<file path="config.mk">
export PLATFORM = asap7
export DESIGN_NAME = dll_lock_ctrl
export DESIGN_NICKNAME = d
export VERILOG_FILES = /design/src/rtl/dll_ctrl_pkg.sv /design/src/rtl/dll_vote_filter.sv /design/src/rtl/dll_lock_ctrl.sv
export SDC_FILE = /design/constraint.sdc
export NUM_CORES = 1
export LEC_CHECK = 0
export BUFFER_PORTS_ARGS = -buffer_cell BUFx4_ASAP7_75t_R
export CAP_MARGIN = 15
export CORE_UTILIZATION = 60
export CORNER = TC
export DETAILED_ROUTE_END_ITERATION = 16
export PLACE_DENSITY = 0.83
export REMOVE_ABC_BUFFERS = 1
export SYNTH_ARGS = -nofsm -noshare
export SYNTH_HDL_FRONTEND = slang
export SYNTH_SLANG_ARGS = --single-unit
export TNS_END_PERCENT = 30
</file>
<file path="constraint.sdc">
# times in ps, capacitances in fF
create_clock -name clk -period 930 [get_ports clk]
set_input_delay 139.5 -clock clk [delete_from_list [all_inputs] [get_ports clk]]
set_output_delay 139.5 -clock clk [all_outputs]
set_load 2 [all_outputs]
</file>
<file path="src/rtl/dll_ctrl_pkg.sv">
// dll_ctrl_pkg: shared state encoding and default parameters for the DLL lock controller
package dll_ctrl_pkg;
  typedef enum logic [1:0] {IDLE, SAR, TRACK} state_t;
  localparam int DEF_CODE_W = 10;
  localparam int DEF_SETTLE = 4;
  localparam int DEF_FILT_N = 4;
  localparam int DEF_LOCK_CNT = 8;
  function automatic int code_max(input int w);
    return (1 << w) - 1;
  endfunction
endpackage

</file>
<file path="src/rtl/dll_vote_filter.sv">
// dll_vote_filter: signed vote accumulator turning phase-detector samples into +/-1 step pulses
module dll_vote_filter
  import dll_ctrl_pkg::*;
#(
  parameter int FILT_N = DEF_FILT_N
) (
  input  logic clk,
  input  logic rst_n,
  input  logic clear,
  input  logic sample,
  input  logic up,
  input  logic dn,
  output logic step_up,
  output logic step_dn
);
  localparam int VW = $clog2(FILT_N + 1) + 1;
  localparam logic signed [VW-1:0] ONE = VW'(1);
  localparam logic signed [VW-1:0] TOP = VW'(FILT_N - 1);
  localparam logic signed [VW-1:0] BOT = VW'(1 - FILT_N);
  logic signed [VW-1:0] vote, vote_nx;
  logic up_only, dn_only;
  assign up_only = up && !dn;
  assign dn_only = dn && !up;
  // a step fires on the sample that would carry the vote to +/-FILT_N, so the
  // stored vote never holds the extreme value itself
  assign step_up = sample && up_only && vote >= TOP;
  assign step_dn = sample && dn_only && vote <= BOT;
  always_comb begin
    vote_nx = clear || (sample && (step_up || step_dn)) ? '0 :
              !sample ? vote :
              up_only ? (vote < 0 ? ONE : vote + ONE) :
              dn_only ? (vote > 0 ? -ONE : vote - ONE) : '0;
  end
  always_ff @(posedge clk or negedge rst_n)
    if (!rst_n) vote <= '0;
    else vote <= vote_nx;
endmodule

</file>
<file path="src/rtl/dll_lock_ctrl.sv">
// dll_lock_ctrl: SAR acquisition then filtered up/down tracking of the DLL delay code
module dll_lock_ctrl
  import dll_ctrl_pkg::*;
#(
  parameter int CODE_W   = DEF_CODE_W,
  parameter int SETTLE   = DEF_SETTLE,
  parameter int FILT_N   = DEF_FILT_N,
  parameter int LOCK_CNT = DEF_LOCK_CNT
) (
  input  logic              clk,
  input  logic              rst_n,
  input  logic              start,
  input  logic              pd_up,
  input  logic              pd_dn,
  output logic [CODE_W-1:0] q,
  output logic              locked,
  output logic              sat,
  output logic              busy
);
  localparam int SW = $clog2(SETTLE + 1);
  localparam int IW = $clog2(CODE_W);
  localparam int LW = $clog2(LOCK_CNT + 1);
  localparam logic [CODE_W-1:0] CODE_MAX = CODE_W'(code_max(CODE_W));
  localparam logic [CODE_W-1:0] MID = CODE_W'(1) << (CODE_W - 1);
  localparam logic [SW-1:0] SETTLE_V = SW'(SETTLE);
  localparam logic [LW-1:0] LC = LW'(LOCK_CNT);
  state_t state, state_nx;
  logic [CODE_W-1:0] q_nx;
  logic [SW-1:0] settle, settle_nx;
  logic [IW-1:0] idx, idx_nx;
  logic [LW-1:0] lock_cnt, lock_cnt_nx;
  logic locked_nx, sat_nx, last_up, last_up_nx, last_dn, last_dn_nx;
  logic sample, step_up, step_dn, blocked;
  assign sample = settle == '0;
  assign busy = state != IDLE;
  assign blocked = step_up ? q == CODE_MAX : q == '0;
  dll_vote_filter #(.FILT_N(FILT_N)) u_filt (
    .clk    (clk),
    .rst_n  (rst_n),
    .clear  (start || state != TRACK),
    .sample (sample && state == TRACK && !start),
    .up     (pd_up),
    .dn     (pd_dn),
    .step_up(step_up),
    .step_dn(step_dn)
  );
  always_comb begin
    state_nx = state;
    q_nx = q;
    idx_nx = idx;
    settle_nx = sample ? settle : settle - 1'b1;
    lock_cnt_nx = lock_cnt;
    locked_nx = locked;
    sat_nx = 1'b0;
    last_up_nx = last_up;
    last_dn_nx = last_dn;
    if (start) begin
      state_nx = SAR;
      q_nx = MID;
      idx_nx = IW'(CODE_W - 1);
      settle_nx = SETTLE_V;
      lock_cnt_nx = '0;
      locked_nx = 1'b0;
      last_up_nx = 1'b0;
      last_dn_nx = 1'b0;
    end else if (state == SAR && sample) begin
      if (pd_dn && !pd_up) q_nx[idx] = 1'b0;
      if (idx != '0) begin
        q_nx[idx - 1'b1] = 1'b1;
        idx_nx = idx - 1'b1;
      end else begin
        state_nx = TRACK;
        lock_cnt_nx = '0;
      end
      settle_nx = SETTLE_V;
    end else if (state == TRACK) begin
      // a full step-free window also forgets the last step direction, so only
      // back-to-back same-direction steps can drop lock
      if (lock_cnt == LC) begin
        locked_nx = 1'b1;
        last_up_nx = 1'b0;
        last_dn_nx = 1'b0;
      end
      if (step_up || step_dn) begin
        lock_cnt_nx = '0;
        if (blocked) begin
          sat_nx = 1'b1;
          locked_nx = 1'b0;
        end else begin
          q_nx = step_up ? q + 1'b1 : q - 1'b1;
          settle_nx = SETTLE_V;
          if ((step_up && last_up_nx) || (step_dn && last_dn_nx)) locked_nx = 1'b0;
          last_up_nx = step_up;
          last_dn_nx = step_dn;
        end
      end else if (sample && lock_cnt != LC) lock_cnt_nx = lock_cnt + 1'b1;
    end
  end
  always_ff @(posedge clk or negedge rst_n)
    if (!rst_n) begin
      state <= IDLE;
      q <= '0;
      settle <= '0;
      idx <= '0;
      lock_cnt <= '0;
      locked <= 1'b0;
      sat <= 1'b0;
      last_up <= 1'b0;
      last_dn <= 1'b0;
    end else begin
      state <= state_nx;
      q <= q_nx;
      settle <= settle_nx;
      idx <= idx_nx;
      lock_cnt <= lock_cnt_nx;
      locked <= locked_nx;
      sat <= sat_nx;
      last_up <= last_up_nx;
      last_dn <= last_dn_nx;
    end
endmodule
</file>
After elaboration in Yosys (flattened, before gate mapping) --
Cells that the tools add are included.
Storage, ports and cells: bits in registers 31, latch bits 0, RAM bits 0, bits in read-only memories 0, bits of input ports 5, word-level logic and storage cells 145, memories kept 0
Cells by class: add/sub/neg operators 7, multiply operators 0, div/mod/pow operators 0, order comparisons 8, eq/ne operators 10, shifts and indexed selects 0, mux-type cells 69, bitwise logic cells 3, reduce and logical (&&, ||, !) cells 38
Operators by type and width (number):
- two-way mux 10 bit | 10
- two-way mux 4 bit | 15
- two-way mux 1 bit | 33
- two-way mux 3 bit | 6
- logical AND 1 bit | 15
- adder 10 x 1 -> 10 bit (second input constant) | 1
- bitwise AND 10 bit | 1
- equality test 10 bit (second input constant) | 1
- logical NOT 10 bit | 1
- < comparator 4 x 5 -> 1 bit (second input constant) | 2
- inverter 10 bit | 1
- OR 10 bit | 1
- nonzero test 2 bit | 5
- subtractor 10 x 1 -> 10 bit (second input constant) | 1
- adder 4 x 1 -> 4 bit (second input constant) | 2
- demux 1 bit (select 4 bit) | 2
- >= comparator 4 x 1 -> 1 bit (second input constant) | 2
- nonzero test 4 bit | 2
- subtractor 4 x 1 -> 4 bit (second input constant) | 2
- two-way mux 2 bit | 3
- inequality test 2 bit (second input constant) | 3
- AND reduction 2 bit | 3
- AND reduction 3 bit | 2
- nonzero test 3 bit | 2
- other kinds (14) | 19

Logic depth before layout (Yosys ltp) --
Gate-level depths: netlist of run 1.
word-level depth 13, depth in mapped cells 12, depth with buffers taken out 11

By module --
From an unflattened synthesis of run 1, not the netlist that was laid out.
Unflattened totals: cell total of the unflattened synthesis 290, area total of the unflattened synthesis 36.975 um^2
By module, submodules not included:
- dll_lock_ctrl | times used 1, cells each 255, area each 32.280 um^2
- dll_vote_filter | times used 1, cells each 35, area each 4.695 um^2

Worst setup path before layout of run 1 --
No wires, ideal clock.
path type in2reg, start point in pd_dn, end point reg q[8], setup time 21.2 ps, arrival 470.3 ps, required time 908.8 ps, slack 438.5 ps, stages 12, path buffers 1, path through BUFx3 INVx2 AND4x2 AND2x2 INVx1 FAx1 AND4x1 AND4x1 INVx1 OA21x2 XNOR2x2 AO221x1
On the way: cells in the longest elaborated chain, start to end 10, elaborated cells between the ends (all ways) 23, classes of those cells eq/ne (1); mux (11); bitwise (1); reduce/logical (10)
RTL lines:
- from (decl) | RTL line dll_lock_ctrl.sv:14 | input logic pd_dn,
- logical NOT 1 bit | RTL line dll_vote_filter.sv:22 | assign up_only = up && !dn;
- logical AND 1 bit | RTL line dll_vote_filter.sv:22
- logical AND 1 bit (2 in a row) | RTL line dll_vote_filter.sv:26 | assign step_up = sample && up_only && vote >= TOP;
- two-way mux 10 bit | RTL line dll_lock_ctrl.sv:90 | q_nx = step_up ? q + 1'b1 : q - 1'b1;
- two-way mux 10 bit | RTL line dll_lock_ctrl.sv:86 | if (blocked) begin
- two-way mux 10 bit | RTL line dll_lock_ctrl.sv:84 | if (step_up || step_dn) begin
- two-way mux 10 bit | RTL line dll_lock_ctrl.sv:76 | end else if (state == TRACK) begin
- two-way mux 10 bit | RTL line dll_lock_ctrl.sv:66 | end else if (state == SAR && sample) begin
- two-way mux 10 bit | RTL line dll_lock_ctrl.sv:57 | if (start) begin
- to (signal assigned) | RTL line dll_lock_ctrl.sv:112 | q <= q_nx;
- to (decl) | RTL line dll_lock_ctrl.sv:15 | output logic [CODE_W-1:0] q,
Several ways; a longest one is shown, not always the timed one. The select of a mux whose other input is x is not followed. A chain may end at the register's enable or synchronous reset.

Worst setup path in the final report of run 1 --
start point in start, end point reg q[8]
On the way: cells in the longest elaborated chain, start to end 10, elaborated cells between the ends (all ways) 18, classes of those cells eq/ne (1); mux (7); reduce/logical (10)
RTL lines:
- from (decl) | RTL line dll_lock_ctrl.sv:12 | input logic start,
- logical NOT 1 bit | RTL line dll_lock_ctrl.sv:41 | .sample (sample && state == TRACK && !start),
- logical AND 1 bit | RTL line dll_lock_ctrl.sv:41
- logical AND 1 bit (2 in a row) | RTL line dll_vote_filter.sv:26
- two-way mux 10 bit | RTL line dll_lock_ctrl.sv:90
- two-way mux 10 bit | RTL line dll_lock_ctrl.sv:86
- two-way mux 10 bit | RTL line dll_lock_ctrl.sv:84
- two-way mux 10 bit | RTL line dll_lock_ctrl.sv:76
- two-way mux 10 bit | RTL line dll_lock_ctrl.sv:66
- two-way mux 10 bit | RTL line dll_lock_ctrl.sv:57
Several ways; a longest one is shown, not always the timed one. The select of a mux whose other input is x is not followed.

==> results of run 1 <==
[registers in the layout, indices dropped and copies added, names as in the netlist]
register and flops:
last_dn 1, q 10, last_up 1, locked 1
state 2, u_filt.vote 4, lock_cnt 4, sat 1
settle 3, idx 4
[per-stage QoR]
step / cells / area [sq um] / hold slack (ps)
floorplan: 315 / 37.9 / 54.5
global placement: 390 / 41.4 / 56.0
detailed placement: 390 / 41.4 / 56.5
CTS: 398 / 42.1 / 55.3
global route: 398 / 42.1 / 55.8
finish: 398 / 42.1 / 55.2
[power by group through the flow]
| stage | Clock [uW] | Combinational (uW) | Sequential [uW] |
|---|---|---|---|
| finish | 25.7 | 84.6 | 51.8 |
| global route | 27.1 | 87.6 | 52.4 |
| CTS | 25.9 | 84.0 | 51.5 |
| detailed placement | 0 | 83.7 | 52.5 |
| global placement | 0 | 83.3 | 52.4 |
| floorplan | 0 | 69.3 | 49.8 |
[cell usage after synthesis, drive strengths merged]
library cell | count | share of area, %
AND2 | 10 | 2.3
AND3 | 15 | 3.4
AND4 | 15 | 4.0
AND5 | 2 | 0.60
AO21 | 20 | 4.6
AO22 | 4 | 1.4
AO221 | 2 | 0.75
AO31 | 3 | 1.8
AO32 | 14 | 4.2
AOI21 | 8 | 2.4
AOI211 | 1 | 0.45
AOI22 | 2 | 0.75
BUF | 25 | 5.5
DFFASRHQN | 31 | 30
FA | 1 | 0.53
INV | 31 | 3.5
NAND2 | 17 | 3.8
NAND3 | 1 | 0.41
NOR2 | 12 | 2.9
OA21 | 20 | 5.3
OA211 | 7 | 2.1
OA22 | 1 | 0.38
OA33 | 2 | 0.75
OAI21 | 13 | 3.9
OAI22 | 3 | 1.1
OR2 | 5 | 1.1
OR3 | 23 | 5.2
OR4 | 13 | 3.5
OR5 | 3 | 0.90
TIEHI | 1 | 0.11
XNOR2 | 4 | 1.7
XOR2 | 1 | 0.41
[routing by layer]
| metal | routed length, um | up-vias |
|---|---|---|
| M1 | - | 1167 |
| M2 | 261 | 1734 |
| M3 | 438 | 287 |
| M4 | 93 | 41 |
| M5 | 31 | 0 |
| M6 | 0 | 0 |
| M7 | 0 | - |
[cell families after synthesis]
family	count (synthesis)	share of synthesized area (%)
flip-flops	31	30.3
adder cells (fa/ha/maj)	1	0.527
AND/OR/NAND/NOR	116	28.1
buffers and inverters	56	9.00
other	1	0.113
AO/OA/AOI/OAI	100	29.9
XOR/XNOR	5	2.07
[placed cells by master, fill, tap and decap left out, types with 8 or more instances in the layout]
cell and instances:
BUFx4 17, AND2x2 10, OR4x1 12, NOR2x1 11, OR3x1 23, OAI21x1 13
AND4x1 14, AO21x1 19, INVx1 30, AOI21x1 8, TIEHIx1 31, OA21x2 20
AO32x1 14, AND3x1 14, DFFASRHQNx1 31, NAND2x1 17
[final cells by class]
class,instances,area (sq um),share of cell area [%]
Multi-Input combinational cell,222,23.5,55.8
Timing Repair Buffer,17,1.74,4.12
Sequential cell,31,11.8,27.9
Inverter,31,1.37,3.26
Clock buffer,8,0.714,1.70
Tap cell,58,1.69,4.02
Tie cell,31,1.36,3.22
[how the worst max path moves through the flow]
stage	startpoint	endpoint	slack, ps	cells past startpoint
finish	start	q[8]	390	12
floorplan	start	q[8]	419	11
detailed placement	start	q[8]	342	12
global placement	start	q[8]	353	12
CTS	start	q[8]	397	12
global route	start	q[8]	384	12
==> metrics.txt, run 1 <==
Total Die Area between 100 and 150 sq um; Setup WS post-layout 390 ps; YS warnings 1; global placement routability congestion slightly above 0.6; RR Startpoint settle[0]; Overflow after GRT 0; Post-DP HPWL approximately 600 um; H-tree levels 2; Avg Vias per Cell 8.11; Critical Path Max Stage Delay about 79 ps; sequential element share of the synthesized area 30.3%; CP startpoint kind input pin; Cell variety after synth 41; f_max approximately 1900 MHz; fin nets 345; # Max-Cap Violations 0; Setup Viol. Count Final 0; die width roughly 10 um; # IOs 18; Finished Core Util 67.2%; row count 29; Hold Path End last_up; Hold WC Path Type reg2reg; Cells after Synth between 300 and 400; GR peak layer M3; ANT nets after route 0; worst hold start last_up; Slew Limit Headroom 55.7%; Clock transition at path regs ~31 ps; Setup TNS 0 ps; vias in the first global route approximately 2800; total power 162 uW; slew at the pin with the worst max-slew slack ~140 ps; clock root buffer BUFx2; final hold violations 0; crit share post-route around three fifths; post-CTS setup repair buffer count 0; drt wl/cell ~2.1 um; overall routing resource usage 10.2%; worst r2r path cells 11; number of port buffers 17; Net Sw Power 67.9 uW; Synth-to-Final Area Change 8.62%; kind of critical path in2reg; hold_buf cts 0; grt M4 use 1.63%; violation count after the first detailed-route iteration around 130; Initial Util between 60% and 70%; CP bufs+invs 4; Sw Share between 40% and 50%; P per Cell Area about 3900 nW/um^2; Num CTS Buffers 5; CTS tree built; Core ar. approximately 63 sq um; proportion of layout cells with a drive suffix above 1 between 20% and 30%; Die Ht approximately 10 um; max-slew violations 0; Final min period ~540 ps; drt first pass iters 4; M3 Use GR between 20% and 30%; Logic pwr share a little over half; Hold Path Cell Cnt 1; Sink Count 31; RSZ-0062 raised after global routing false; WP data required just under 1000 ps; Post-Syn Area per Cell between 0.1 and 0.15 sq um; R2R Path End q[8]; clock skew roughly 6.1 ps; GRT M2 Usage between 20 and 25%; status finished clean; FF-to-FF setup slack between 400 and 500 ps; fillcell total 352; crit path cell chain BUFx4, INVx1, AND4x1, AND2x2, INVx1, FAx1, AND4x1, AND4x1, INVx1, OA21x2, XNOR2x2, AO221x1; DRC errors left 0; Clk pwr share 15.9%; later-pin clock latency in the skew report slightly above 50 ps; CP arrival approximately 570 ps; Leak just over 0.03 uW; antenna cells 0; clk buf depth 2; largest net degree at the start of global routing 32; Yosys reg bits 31; Post-Place Setup Slack approximately 340 ps; cts repair resizes 0; total length of routed wires between 800 and 900 um; maximum vdd drop 1160 uV; via count roughly 3200; Pint roughly 94 uW; crit path capture type register; synthesized cell area 38.7 sq um; global-route wire length before repair between 1000 and 1500 um; Sequential Power Share between 30% and 40%; CP max-delay cell AND4x1; critical path peak fanout 12; crit-path leading delay family simple AND/OR/NAND/NOR gates
Power figures use the tool's default switching activity.
==> run 2, diff against run 1 <==
--- a/config.mk
+++ b/config.mk
@@ -5,6 +5,7 @@
 export SDC_FILE = /design/constraint.sdc
 export NUM_CORES = 1
 export LEC_CHECK = 0
+export ABC_AREA = 1
 export BUFFER_PORTS_ARGS = -buffer_cell BUFx4_ASAP7_75t_R
 export CAP_MARGIN = 15
 export CORE_UTILIZATION = 60
==> constraint.sdc (replaced) <==
# times in ps, capacitances in fF
create_clock -name clk -period 500 [get_ports clk]
set_input_delay 75 -clock clk [delete_from_list [all_inputs] [get_ports clk]]
set_output_delay 75 -clock clk [all_outputs]
set_load 2 [all_outputs]
==> metrics.txt, run 2 <==
status finished clean; Setup TNS 0 ps; Setup crit start u_filt.vote[3]; sequential element share of the synthesized area between 20% and 30%; drt wl/cell 1.81 um; Initial Util between 60% and 70%; H-tree levels 2; Avg Vias per Cell between 6 and 7; CTS tree built; cts repair resizes 0; most frequent cells in the layout 35 x INVx1, 33 x NAND2x1, 31 x DFFASRHQNx1, 31 x TIEHIx1, 30 x NOR2x1; violation count after the first detailed-route iteration 72; top cells by area, synth DFFASRHQNx1 29%, NAND2x1 7.2%, OAI21x1 6.7%; Post-Syn Area per Cell approximately 0.13 sq um; number of port buffers 17; slew at the pin with the worst max-slew slack between 100 and 150 ps; kind of critical path reg2reg; Sink Count 31; # IOs 18; # Max-Cap Violations 0; global placement routability congestion 0.541; Cells after Synth 321; Async SR Flop Fraction 100%; WP data required about 530 ps; Core ar. 66.0 sq um; largest reg by FF count q; RR Startpoint u_filt.vote[3]; Finished Core Util 68.5%; Yosys reg bits 31; most common cell after layout, fill and taps aside INVx1; RSZ-0062 raised after global routing false; row count 30; Die Ht 10.2 um; Post-Place Setup Slack around 65 ps; Synth-to-Final Area Change 12.6%; clk buf depth 2; Hold WC Path Type in2async; synthesized cell area 40.2 sq um; YS warnings 1; CP startpoint kind register; count leader, synth INVx1; Final min period 418 ps; maximum vdd drop 1620 uV; f_max 2390 MHz; via count between 2000 and 3000; hold_buf cts 0; Setup WS post-layout around 82 ps; CP arrival 452 ps; cell count after placement about 420; Cell variety after synth 35; total length of routed wires a little under 800 um; vias in the first global route around 2800; Leak between 0.03 and 0.04 uW; Num CTS Buffers 5; final hold violations 0; drt first pass iters 2; Total Die Area between 100 and 150 sq um; Overflow after GRT 0; placed cell areas approximately 44 sq um; Setup Viol. Count Final 0; critical path peak fanout 15; leading cell types by count after synthesis 35 x INVx1, 33 x NAND2x1, 31 x DFFASRHQNx1; crit share post-route 83.7%; fin nets around 380; Post-Layout Cell Count between 400 and 500; global-route wire length before repair around 1300 um; final instance area 45.2 sq um; P per Cell Area around 6200 nW/um^2; overall routing resource usage under 10%; biggest area consumer among synthesized cells DFFASRHQNx1; proportion of layout cells with a drive suffix above 1 between 20% and 30%; clock skew approximately 5.0 ps; max-slew violations 0; Slew Limit Headroom ~69%; DRC errors left 0; Top FF cell, synth DFFASRHQNx1; Clock transition at path regs about 32 ps; ANT nets after route 0; fillcell total 364; antenna cells 0; largest net degree at the start of global routing 32; crit path capture type register; die width ~10 um; post-CTS setup repair buffer count 0; Synth top area share about 29%; Largest register FFs 10; Post-DP HPWL between 600 and 700 um; clock root buffer BUFx2; later-pin clock latency in the skew report 52 ps
## run 2: worst max-delay path: stages (launching register included)
cell,delay (ps)
DFFASRHQNx1,92
NAND3x2,36
NOR2x2,36
NAND2x2,55
NAND2x1,16
OR3x1,37
NAND2x2,20
INVx2,12
NAND2x2,17
NAND2x2,28
OR2x2,34
OAI21x1,8
## run 2: area by class of cell
| cell class | instances | area (sq um) | share of cell area [%] |
|---|---|---|---|
| clock buffer | 7 | 0.744 | 1.64 |
| tap | 60 | 1.75 | 3.87 |
| inverter | 43 | 2.03 | 4.48 |
| timing repair buffer | 20 | 2.00 | 4.42 |
| clock inverter | 1 | 0.0729 | 0.161 |
| tie | 31 | 1.36 | 3.00 |
| multi-input combinational | 237 | 25.5 | 56.4 |
| sequential | 31 | 11.8 | 26.0 |
## run 2: where the power goes
part / internal (uW) / total [uW] / switching [uW]
clock: 26.0 / 52.4 / 26.4
sequential: 63.3 / 76.4 / 13.0
combinational: 70.9 / 151 / 80.4
## run 2: logic make-up after synthesis
kind of cell               share of synthesized area [%]
AOI/OAI and AO/OA                                   26.7
xor gates and xnor gates                            3.59
adders and majority gates                          0.508
buffers and inverters                               7.08
DFF                                                 29.3
other                                              0.109
and+or+nand+nor                                     32.8
## run 2: path summary, 6_finish.rpt
| path | to | slack, ps | cells after the start |
|---|---|---|---|
| max | q[6] | 82 | 11 |
| min | lock_cnt[2] | 28 | 1 |
| max reg2reg | q[6] | 82 | 11 |
| min reg2reg | last_dn | 63 | 1 |
| max in group asynchronous | state[1] | 441 | 1 |
| min in group clk | idx[1] | 46 | 2 |
## run 2: metrics by stage
stage	power [uW]	hold WS (ps)
detailed placement	229	63.5
finish	280	27.8
global route	291	27.0
global placement	228	62.3
floorplan	206	53.8
CTS	281	30.4
## run 2: layer usage
layer  global-route usage, %  routed length, um
M4                      2.14                 79
M7                         0                  0
M6                         0                  0
M5                      1.97                 13
M2                      22.6                281
M3                      20.8                404
==> run 3, diff against run 2 <==
--- a/config.mk
+++ b/config.mk
@@ -8,10 +8,10 @@
 export ABC_AREA = 1
 export BUFFER_PORTS_ARGS = -buffer_cell BUFx4_ASAP7_75t_R
 export CAP_MARGIN = 15
-export CORE_UTILIZATION = 60
+export CORE_UTILIZATION = 56
 export CORNER = TC
 export DETAILED_ROUTE_END_ITERATION = 16
-export PLACE_DENSITY = 0.83
+export PLACE_DENSITY = 0.81
 export REMOVE_ABC_BUFFERS = 1
 export SYNTH_ARGS = -nofsm -noshare
 export SYNTH_HDL_FRONTEND = slang
==> constraint.sdc (replaced) <==
# times in ps, capacitances in fF
create_clock -name clk -period 375 [get_ports clk]
set_input_delay 56.25 -clock clk [delete_from_list [all_inputs] [get_ports clk]]
set_output_delay 56.25 -clock clk [all_outputs]
set_load 2 [all_outputs]
==> metrics.txt, run 3 (same netlist as run 2, synthesis figures left out) <==
row count 31; fillcell total 401; die width roughly 10 um; critical path peak fanout 10; Hold WC Path Type in2async; Finished Core Util around two thirds; status finished clean; most common cell after layout, fill and taps aside INVx1; number of port buffers 17; H-tree levels 2; Final min period 364 ps; fin nets 405; Initial Util 56.9%; Leak 0.0403 uW; total length of routed wires approximately 820 um; Overflow after GRT 0; Num CTS Buffers 5; register area between 10 and 15 sq um; worst r2r path cells 11; largest net degree at the start of global routing 32; ANT nets after route 0; drt wl/cell approximately 1.8 um; Post-DP HPWL between 600 and 700 um; Post-Layout Cell Count around 460; clock skew approximately 4.5 ps; WP data required between 400 and 500 ps; Slew Limit Headroom 75.1%; CTS tree built; Synth-to-Final Area Change 19.4%; global placement routability congestion 0.555; antenna cells 0; kind of critical path reg2reg; final hold violations 0; # Max-Cap Violations 0; Clock transition at path regs roughly 32 ps; vias in the first global route about 2800; max-slew violations 0; Avg Vias per Cell 6.72; crit share post-route between 90% and 100%; clk buf depth 2; overall routing resource usage about a tenth; Total Die Area about 110 sq um; cell count after placement 445; most frequent cells in the layout 34 x INVx1, 33 x NAND2x1, 32 x BUFx3; CP startpoint kind register; Sink Count 31; proportion of layout cells with a drive suffix above 1 a little under a third; largest reg by FF count q; global-route wire length before repair 1340 um; final instance area 47.9 sq um; Largest register FFs 10; DRC errors left 0; slew at the pin with the worst max-slew slack ~80 ps; RR Startpoint settle[0]; placed cell areas roughly 46 sq um; RSZ-0062 raised after global routing true; clock root buffer BUFx2; via count about 3100; FF-to-FF setup slack between 10 and 15 ps; crit path capture type register; Die Ht 10.5 um; maximum vdd drop around 1800 uV; Multi-input gate area 25.5 sq um; drt first pass iters 3; CP arrival roughly 400 ps; # IOs 18; Setup Viol. Count Final 0; f_max 2750 MHz; later-pin clock latency in the skew report approximately 52 ps; violation count after the first detailed-route iteration 36; R2R Path End q[5]; Core ar. ~70 sq um; P per Cell Area a little over 8000 nW/um^2
-- run 3: stage by stage --
stage | hold WS [ps] | total power [uW] | setup TNS [ps] | setup WS (ps)
3_3_place_gp | 61.6 | 311 | 0 | 12.2
4_1_cts | 12.4 | 381 | 0 | 1.59
6_report | 10.4 | 388 | 0 | 10.8
3_5_place_dp | 61.7 | 313 | 0 | 7.15
2_1_floorplan | 35.1 | 274 | -583 | -55.2
5_1_grt | 9.45 | 401 | -5.10 | -5.10
-- run 3: how the worst max path moves through the flow --
| stage | from | end | slack (ps) | cells past startpoint |
|---|---|---|---|---|
| finish | settle[0] | q[5] | 11 | 11 |
| global route | settle[0] | q[5] | -5 | 11 |
| CTS | settle[0] | q[5] | 2 | 11 |
| floorplan | state[1] | q[6] | -55 | 11 |
| detailed placement | state[0] | lock_cnt[2] | 7 | 11 |
| global placement | state[0] | lock_cnt[2] | 12 | 11 |
-- run 3: layout make-up --
cell class	instances	share of cell area, %
Clock buffer	7	1.55
Tap cell	62	3.77
Clock inverter	1	0.152
Sequential cell	31	24.5
Tie cell	31	2.83
Inverter	43	4.26
Multi-Input combinational cell	237	53.2
Timing Repair Buffer	50	9.70
-- run 3: routing by layer --
layer | vias to the layer above | share of wire (%) | track usage, % | wire length [um]
M5 | 0 | 1.5 | 1.76 | 12
M6 | 0 | 0 | 0 | 0
M7 | - | 0 | 0 | 0
M2 | 1710 | 37 | 22.1 | 300
M1 | 1192 | - | - | -
M4 | 19 | 10 | 1.91 | 86
M3 | 182 | 51 | 19.6 | 422
-- run 3: worst max-delay path: stages (launching register included) --
cell,delay [ps]
DFFASRHQNx1,79
NAND3x1,37
NOR2x1,31
BUFx4f,35
NAND3x1,19
NAND2x1,19
INVx1,22
NAND2x1,13
OAI21x1,21
XOR2x2,33
OAI21x1,12
AO21x2,22
-- run 3: repair_timing --
item | CTS | global route
pin swaps | 0 | 7
hold buffers | 0 | 0
gates resized for setup | 1 | 1
setup endpoints to repair | 1 | 9
setup buffers | 0 | 9
-- run 3: report_power, final --
part	switching (uW)	internal [uW]	leakage (uW)	total [uW]
Sequential	16.0	84.5	0.00483	100
Clock	34.9	34.6	0.000964	69.6
Combinational	114	104	0.0345	218
Total	165	223	0.0403	388
